## src/rtl/io_pkg.sv

```systemverilog
// Shared constants for the data-side memory/I-O bridge: I/O page offsets,
// STATUS register bit positions and the UART transmitter state encoding.
package io_pkg;

    localparam logic [7:0] TXDATA_OFS = 8'h00;
    localparam logic [7:0] STATUS_OFS = 8'h04;
    localparam logic [7:0] CYCLE_OFS  = 8'h08;

    localparam int STAT_BUSY_BIT = 0;
    localparam int STAT_FULL_BIT = 1;
    localparam int STAT_OVF_BIT  = 2;

    typedef enum logic [1:0] {
        IDLE  = 2'd0,
        START = 2'd1,
        DATA  = 2'd2,
        STOP  = 2'd3
    } tx_state_e;

endpackage

```

## src/rtl/sync_fifo.sv

```systemverilog
// Single-clock FIFO with an extra pointer bit for full/empty detection.
// A push into a full FIFO is accepted when a pop happens in the same cycle.
module sync_fifo #(
    parameter int WIDTH = 8,
    parameter int DEPTH = 4
) (
    input  logic             clock,
    input  logic             clear_n,
    input  logic             push,
    input  logic             pop,
    input  logic [WIDTH-1:0] din,
    output logic [WIDTH-1:0] dout,
    output logic             full,
    output logic             empty
);

    localparam int AW = $clog2(DEPTH);

    logic [WIDTH-1:0] mem [DEPTH];
    logic [AW:0]      wr_ptr;
    logic [AW:0]      rd_ptr;
    logic             do_push;
    logic             do_pop;

    assign empty   = (wr_ptr == rd_ptr);
    assign full    = (wr_ptr[AW] != rd_ptr[AW]) && (wr_ptr[AW-1:0] == rd_ptr[AW-1:0]);
    assign do_pop  = pop && !empty;
    assign do_push = push && (!full || do_pop);
    assign dout    = mem[rd_ptr[AW-1:0]];

    // Pointer advance; clearing empties the FIFO immediately.
    always_ff @(posedge clock or negedge clear_n) begin
        if (!clear_n) begin
            wr_ptr <= '0;
            rd_ptr <= '0;
        end else begin
            if (do_push) wr_ptr <= wr_ptr + 1'b1;
            if (do_pop)  rd_ptr <= rd_ptr + 1'b1;
        end
    end

    // Storage write for accepted pushes.
    always_ff @(posedge clock) begin
        if (do_push) mem[wr_ptr[AW-1:0]] <= din;
    end

endmodule

```

## src/rtl/io_mem_bridge.sv

```systemverilog
// Data-side memory stage: word RAM plus an I/O page holding a buffered
// UART transmitter and a free-running cycle counter.
module io_mem_bridge
    import io_pkg::*;
#(
    parameter int          RAM_WORDS  = 64,
    parameter int          CLK_DIV    = 16,
    parameter int          FIFO_DEPTH = 4,
    parameter logic [31:0] IO_BASE    = 32'h0000_FF00
) (
    input  logic        clock,
    input  logic        resetn,
    input  logic [31:0] addr,
    input  logic [31:0] wdata,
    input  logic        we,
    output logic [31:0] rdata,
    output logic        tx,
    output logic        tx_busy
);

    localparam int RAM_AW = $clog2(RAM_WORDS);
    localparam int BAUD_W = $clog2(CLK_DIV);
    localparam logic [BAUD_W-1:0] BAUD_LAST = BAUD_W'(CLK_DIV - 1);

    logic [31:0]       ram [RAM_WORDS];
    logic              io_sel;
    logic [7:0]        ofs;
    logic [RAM_AW-1:0] ram_idx;
    logic [31:0]       cycle_cnt;
    logic              overflow;
    logic              push_tx;
    logic              ovf_clr;
    logic              fifo_full;
    logic              fifo_empty;
    logic [7:0]        fifo_dout;
    logic              pop;

    tx_state_e         state, state_nxt;
    logic [BAUD_W-1:0] baud, baud_nxt;
    logic [2:0]        bit_idx, bit_nxt;
    logic [7:0]        shift, shift_nxt;
    logic              tx_nxt;
    logic              baud_end;

    assign io_sel   = (addr[31:8] == IO_BASE[31:8]);
    assign ofs      = addr[7:0];
    assign ram_idx  = addr[RAM_AW+1:2];
    assign push_tx  = we && io_sel && (ofs == TXDATA_OFS);
    assign ovf_clr  = we && io_sel && (ofs == STATUS_OFS) && wdata[STAT_OVF_BIT];
    assign baud_end = (baud == BAUD_LAST);
    assign tx_busy  = !fifo_empty || (state != IDLE);

    sync_fifo #(.WIDTH(8), .DEPTH(FIFO_DEPTH)) u_fifo (
        .clock   (clock),
        .clear_n (resetn),
        .push    (push_tx),
        .pop     (pop),
        .din     (wdata[7:0]),
        .dout    (fifo_dout),
        .full    (fifo_full),
        .empty   (fifo_empty)
    );

    // RAM store; I/O-page accesses never touch the RAM even though the index aliases.
    always_ff @(posedge clock) begin
        if (we && !io_sel) ram[ram_idx] <= wdata;
    end

    // Load data mux: RAM word or I/O register, unmapped offsets read zero.
    always_comb begin
        rdata = '0;
        if (!io_sel) begin
            rdata = ram[ram_idx];
        end else begin
            case (ofs)
                STATUS_OFS: begin
                    rdata[STAT_BUSY_BIT] = tx_busy;
                    rdata[STAT_FULL_BIT] = fifo_full;
                    rdata[STAT_OVF_BIT]  = overflow;
                end
                CYCLE_OFS: rdata = cycle_cnt;
                default:   rdata = '0;
            endcase
        end
    end

    // Free-running cycle counter and sticky overflow flag (drop only when no pop frees a slot).
    always_ff @(posedge clock or negedge resetn) begin
        if (!resetn) begin
            cycle_cnt <= '0;
            overflow  <= 1'b0;
        end else begin
            cycle_cnt <= cycle_cnt + 32'd1;
            if (push_tx && fifo_full && !pop) overflow <= 1'b1;
            else if (ovf_clr)                 overflow <= 1'b0;
        end
    end

    // Transmitter control registers; tx is registered so the line never glitches.
    always_ff @(posedge clock or negedge resetn) begin
        if (!resetn) begin
            state   <= IDLE;
            baud    <= '0;
            bit_idx <= '0;
            tx      <= 1'b1;
        end else begin
            state   <= state_nxt;
            baud    <= baud_nxt;
            bit_idx <= bit_nxt;
            tx      <= tx_nxt;
        end
    end

    // Byte shift register holds the frame in flight.
    always_ff @(posedge clock) begin
        shift <= shift_nxt;
    end

    // Next-state logic: tx_nxt is the line level for the coming bit period.
    always_comb begin
        state_nxt = state;
        baud_nxt  = baud;
        bit_nxt   = bit_idx;
        shift_nxt = shift;
        tx_nxt    = tx;
        pop       = 1'b0;
        case (state)
            IDLE: begin
                tx_nxt = 1'b1;
                if (!fifo_empty) begin
                    pop       = 1'b1;
                    shift_nxt = fifo_dout;
                    baud_nxt  = '0;
                    state_nxt = START;
                    tx_nxt    = 1'b0;
                end
            end
            START: begin
                if (baud_end) begin
                    baud_nxt  = '0;
                    bit_nxt   = '0;
                    state_nxt = DATA;
                    tx_nxt    = shift[0];
                end else begin
                    baud_nxt = baud + 1'b1;
                end
            end
            DATA: begin
                if (baud_end) begin
                    baud_nxt = '0;
                    if (bit_idx == 3'd7) begin
                        state_nxt = STOP;
                        tx_nxt    = 1'b1;
                    end else begin
                        bit_nxt   = bit_idx + 3'd1;
                        shift_nxt = {1'b0, shift[7:1]};
                        tx_nxt    = shift[1];
                    end
                end else begin
                    baud_nxt = baud + 1'b1;
                end
            end
            STOP: begin
                if (baud_end) begin
                    baud_nxt = '0;
                    if (!fifo_empty) begin
                        pop       = 1'b1;
                        shift_nxt = fifo_dout;
                        state_nxt = START;
                        tx_nxt    = 1'b0;
                    end else begin
                        state_nxt = IDLE;
                        tx_nxt    = 1'b1;
                    end
                end else begin
                    baud_nxt = baud + 1'b1;
                end
            end
            default: state_nxt = IDLE;
        endcase
    end

endmodule

```

## config.mk

```make
export PLATFORM = ihp-sg13g2
export DESIGN_NAME = io_mem_bridge
export DESIGN_NICKNAME = d
export VERILOG_FILES = /design/src/rtl/io_pkg.sv /design/src/rtl/sync_fifo.sv /design/src/rtl/io_mem_bridge.sv
export SDC_FILE = /design/constraint.sdc
export NUM_CORES = 2
export LEC_CHECK = 0
export ABC_CLOCK_PERIOD_IN_PS = 1650
export BUFFER_PORTS_ARGS = -buffer_cell sg13g2_buf_2
export CORE_MARGIN = 20
export CORE_UTILIZATION = 45
export DETAILED_ROUTE_END_ITERATION = 10
export PLACE_DENSITY = 0.62
export SLEW_MARGIN = 20
export SYNTH_ARGS = -nofsm -noshare
export SYNTH_HDL_FRONTEND = slang
export SYNTH_SLANG_ARGS = --single-unit
```

## constraint.sdc

```tcl
create_clock -name clock -period 1.65 [get_ports clock]
set_input_delay 0.0825 -clock clock [delete_from_list [all_inputs] [get_ports clock]]
set_output_delay 0.0825 -clock clock [all_outputs]
set_load 0.005 [all_outputs]
```

== Yosys cells after proc, flatten, opt, wreduce, memory -nomap -nowiden ==
Memory sizes are Yosys's and may differ from the RTL's.
Cells that the tools add are included.
Cells by class
  $add $sub $neg: 5
  equal/unequal tests: 17
  muxes and demuxes: 37
  reductions and logical operators: 27
Operator list (number)
  adder 32 x 1 -> 32 bit (second input constant): 1
  two-way mux 32 bit: 1
  two-way mux 8 bit: 4
  two-way mux 29 bit: 1
  equality test 24 x 8 -> 1 bit (second input constant): 1
  one-hot mux 8 bit (3 select lines): 1
  two-way mux 1 bit: 14
  != test 2 bit (second input constant): 6
  one-hot mux 3 bit (2 select lines): 2
  logical AND 1 bit: 10
  two-way mux 2 bit: 5
  adder 3 x 1 -> 3 bit (second input constant): 3
  two-way mux 3 bit: 3
  equality test 8 x 3 -> 1 bit (second input constant): 1
  equality test 8 x 4 -> 1 bit (second input constant): 1
  logical NOT 8 bit: 1
  two-way mux 4 bit: 2
  one-hot mux 2 bit (4 select lines): 1
  one-hot mux 4 bit (2 select lines): 1
  AND reduction 4 bit: 2
  nonzero test 2 bit: 3
  AND reduction 5 bit: 1
  adder 4 x 1 -> 4 bit (second input constant): 1
  equality test 2 bit (second input constant): 2
  14 further kinds: 18
Storage, ports and cells
  register bits: 57
  memory bits (writable): 2080
  bits of input ports: 67
  output and inout port bits: 34
  word-level logic and storage cells: 97
  memories: 2
Memories
  ram: words 64, bits a word 32, rd ports 1, clocked after memory_dff 0, wr ports 1, RTL line io_mem_bridge.sv:25  | logic [31:0] ram [RAM_WORDS];
  u_fifo.mem: words 4, bits a word 8, rd ports 1, clocked after memory_dff 0, wr ports 1, RTL line sync_fifo.sv:19  | logic [WIDTH-1:0] mem [DEPTH];

== Depth between registers and ports, before layout ==
  word-level depth: 9
  gate-level depth with buffers: 12
  depth with buffers taken out: 7

== Modules after synthesis ==
From an unflattened synthesis, not the netlist that was laid out.
Unflattened totals
  cells, all modules: 6309
  area total of the unflattened synthesis: 180033.5 um^2
Modules (own cells, without submodules)
  io_mem_bridge: instances 1, cells an instance 6197, area an instance 176909.1 um^2, seq. area each 102827.5 um^2
  sync_fifo: instances 1, cells an instance 112, area an instance 3124.4 um^2, seq. area each 1861.6 um^2

== Worst setup path after synthesis ==
OpenSTA, ideal clock, no wires.
  path kind: reg2reg
  from: reg cycle_cnt[2]
  to: reg cycle_cnt[31]
  library setup time: 0.122 ns
  arrival: 1.341 ns
  data required time: 1.528 ns
  setup slack: 0.187 ns
  cell stages (with the launch flop): 12
  path buffers: 5
  clock period less this slack: 1.463 ns
  cell sequence: dfrbpq_1 buf_4 nand4_1 buf_2 nor4_2 buf_4 and4_1 buf_8 and4_1 buf_2 nand3_1 xnor2_1
On the way
  word-level cells in the longest chain between the ends: 1
RTL lines
  start: declaration: RTL line io_mem_bridge.sv:29  | logic [31:0] cycle_cnt;
  start signal: assignment: RTL line io_mem_bridge.sv:93  | cycle_cnt <= cycle_cnt + 32'd1;
  adder 32 x 1 -> 32 bit: RTL line io_mem_bridge.sv:93
No other way between the ends.
A chain may end at the register's enable or synchronous reset.

== Final worst setup path ==
  from: in addr[2]
  to: out rdata[10]
On the way
  word-level cells in the longest chain between the ends: 3
  elaborated cells between the ends (all ways): 4
  classes of those cells: eq/ne: 1; mux: 2; memory: 1
RTL lines
  start: declaration: RTL line io_mem_bridge.sv:13  | input logic [31:0] addr,
  parallel branches: the longest is 2 deep, another holds memory (64 x 32 bit)
  two-way mux 32 bit (*): RTL line io_mem_bridge.sv:72  | if (!io_sel) begin
  end: declaration: RTL line io_mem_bridge.sv:16  | output logic [31:0] rdata,
Mark *: on every way between the ends.

==> qor.txt <==
================================================================================
Final worst setup slack                                                -0.218 ns
Highest achievable clock rate                                            535 MHz
Pins over their fanout limit                                                   1
Unrepaired setup endpoints after global routing                             true
Via count                                                                  60262
Leak pwr                                                                12500 nW
Minimum clock period                                                     1.87 ns
Filler instances                                                           18767
Initial DRT Pass Iterations                                                    7
Most frequent cell after synthesis                                  sg13g2_dfrbpq_1
Data required time at the worst endpoint                                 1.57 ns
Cell type with the largest total area after synthesis               sg13g2_dfrbpq_1
Footprint of the flip-flops and latches                               105000 um2
First-pass GRT wire length                                                598 mm
Synth cell types                                                              33
Count of nets after finishing                                               9663
Leading cell types by total area after synthesis                    sg13g2_dfrbpq_1 58%, sg13g2_mux2_1 21%, sg13g2_mux4_1 11%, sg13g2_a22oi_1 1.5%, sg13g2_buf_1 1.5%
Cell row count                                                               166
Fraction of layout cells with a size suffix above 1                        15.1%
Netlist area before placement                                         179000 um2
Clock tree from TritonCTS                                                  built
Run status                                                          finished, violations left
Number of antenna violations at the first check in global routing              3
Tap cell count                                                                 0
Part of the Yosys area used for sequential elements                        58.5%
Violated checks                                                     max-fanout violations, negative setup slack
DIE AREA                                                              450000 um2
Count of nets left with antenna violations after detail routing                0
H-Tree Level Count                                                             6
Final standard cell count with taps included and fillers excluded           9633
Average footprint of a synthesized cell                                 28.4 um2
Fraction of synthesized cell area taken by the top area cell type          58.5%
CP arrival                                                               1.79 ns
Bufs on Longest Clock Path                                                     4
Detailed placement HPWL                                                   331 mm
Maximum number of pins on one net before global-route repair                  17
RePlAce Congestion                                                         0.491
Core Region                                                           395000 um2
Initial drt markers                                                         3102
Synth Register Bits                                                         2137
Total routed wirelength                                                   432 mm
Instance count of the mapped netlist                                        6310
Startpoint-to-endpoint class of the critical path                      in -> out
GRT overflow                                                                   0
Worst hold margin                                                       0.187 ns
Max-Slew Margin vs Limit                                                   78.2%
Top post-synthesis cells by count                                   2137 x sg13g2_dfrbpq_1, 2099 x sg13g2_mux2_1, 520 x sg13g2_mux4_1
Ports                                                                        101
CTS root buf                                                        sg13g2_buf_16
Flip-flop cell with the highest count after synthesis               sg13g2_dfrbpq_1
Power per cell area                                                   627 nW/um2
Starting Density                                                           45.3%
CP startpoint kind                                                     input pin
Final slew viol count                                                          0
Via count of the first global-routing pass                                 65021
Total routing usage reported by global routing                             12.0%
Die extent in x                                                           671 um
Final Cycle Share                                                           113%
Clock-pin slew on the worst setup and hold paths                         0.02 ns
Final-report setup violation count                                            55
Max-cap viol count                                                             0
Vias per cell                                                               6.26
Worst clock skew                                                       0.0193 ns
Number of warnings reported in the yosys synthesis log                         1
Area used by multi-input combinational logic                           65600 um2
Largest fanout on the critical path                                            8
Area added between synthesis and finish                                    26.9%
Number of CTS-inserted buffers                                               349
Number of hold-slack violations in the final timing report                     0
Clock tree sinks                                                            2137
Worst-case vdd ir drop                                                   25.7 mV
# port buffers                                                               100
Actual slew at the worst max-slew pin                                   0.546 ns
Setup slack after placement                                            -0.781 ns
DRC Markers                                                                    0
Type of the worst min-delay path                                       in -> reg
Sort of element at the end of the critical path                       output pin
Number of instances on the worst hold path                                     8
R2R cell count                                                                15
Placed Cells incl. Taps                                                     9162
Overall die height                                                        671 um
Latest clock arrival within the worst-skew pair                          0.47 ns
Average wire per cell in the routed design                               44.8 um
================================================================================
[final timing paths]
check,from,end,slack [ns]
min in group asynchronous,resetn,cycle_cnt[3]$_DFF_PN0_,0.37
max,addr[2],rdata[10],-0.22
max reg2reg,u_fifo.rd_ptr[1]$_DFFE_PN0P_,u_fifo.rd_ptr[2]$_DFFE_PN0P_,0
min reg2reg,tx$_DFFE_PN1P_,tx$_DFFE_PN1P_,0.29
min,addr[1],overflow$_DFFE_PN0P_,0.19
max in group asynchronous,resetn,bit_idx[2]$_DFFE_PN0P_,0.91
[what timing repair did]
item / CTS / global route
cloned: 0 / 0
resized for setup: 101 / 62
setup buffers: 44 / 10
hold buffers: 34 / 0
hold endpoints to repair: 736 / 0
pin swaps: 138 / 37
setup endpoints to repair: 87 / 69
[cells by family (layout without fill, tap and decap cells)]
logic type | Yosys count | count (layout) | synth area share (%)
and+or+nand+nor | 372 | 372 | 1.89
buffers and inverters | 828 | 2063 | 5.08
muxes | 2619 | 2619 | 32.3
xor gates and xnor gates | 44 | 44 | 0.357
AOI/OAI and AO/OA | 309 | 309 | 1.83
other | 1 | 2089 | 0.00405
DFF | 2137 | 2137 | 58.5
[flip-flops by register name, indices dropped and copies added, names as in the netlist]
name	flops
baud	4
bit_idx	3
cycle_cnt	32
overflow	1
ram	2048
shift	8
state	2
tx	1
u_fifo.mem	32
u_fifo.rd_ptr	3
u_fifo.wr_ptr	3
[worst max-delay path, stage by stage]
cell and delay [ns]:
sg13g2_buf_8 0.10, sg13g2_buf_8 0.10, sg13g2_buf_8 0.10, sg13g2_buf_4 0.16, sg13g2_buf_2 0.13, sg13g2_mux4_1 0.24, sg13g2_a22oi_1 0.16, sg13g2_nand4_1 0.30
sg13g2_nor3_2 0.16, sg13g2_nor2_2 0.13, sg13g2_buf_2 0.11
[report_power, final]
| part | switching (mW) | total, mW | internal, mW |
|---|---|---|---|
| clock | 16.8 | 50.8 | 34.0 |
| combinational | 3.98 | 10.2 | 6.25 |
| sequential | 2.32 | 81.2 | 78.9 |
[per-stage QoR]
stage	total power [mW]	cell area [um2]	TNS (ns)	util, %
floorplan	88.1	194000	0	-
CTS	142	227000	-6.61	57.4
global placement	91.2	208000	-652.02	52.6
detailed placement	91.6	208000	-636.56	52.6
finish	142	227000	-3.60	57.4
global route	145	227000	-10.06	57.4
[placed cells by master (no fill, tap or decap), types with 9 or more instances in the layout]
cell type / count
sg13g2_nand2_1: 55
sg13g2_tiehi: 2088
sg13g2_dlygate4sd3_1: 34
sg13g2_mux2_1: 2097
sg13g2_a22oi_1: 250
sg13g2_nand4_1: 74
sg13g2_inv_1: 17
sg13g2_nor3_1: 9
sg13g2_buf_8: 273
sg13g2_buf_2: 356
sg13g2_xnor2_1: 32
sg13g2_a21oi_1: 33
sg13g2_and2_1: 24
sg13g2_nor2b_1: 14
sg13g2_dfrbpq_2: 55
sg13g2_buf_16: 526
sg13g2_buf_4: 170
sg13g2_dfrbpq_1: 2082
sg13g2_buf_1: 686
sg13g2_nor3_2: 29
sg13g2_mux4_1: 520
sg13g2_nor2_1: 57
sg13g2_nor2_2: 30
sg13g2_o21ai_1: 17
sg13g2_xor2_1: 12
sg13g2_nand3_1: 38
[area by class of cell]
type                    count  share of cell area (%)
flip-flops and latches   2137                    46.1
multi-input cells        3344                    28.9
repair buffers           1659                    10.6
clock buffers             386                    7.71
tie cells                2088                    6.67
inverters                  17                  0.0415
clock inverters             1                 0.00240
diodes                      1                 0.00240
[metal layers]
| layer | vias up | track usage (%) | routed length, um |
|---|---|---|---|
| Metal5 | - | 0 | 124 |
| Metal4 | 16 | 0.168 | 9340 |
| Metal3 | 1017 | 20.6 | 203000 |
| Metal2 | 29046 | 27.7 | 219000 |
| Metal1 | 30183 | - | - |
(Power assumes the default switching activity.)
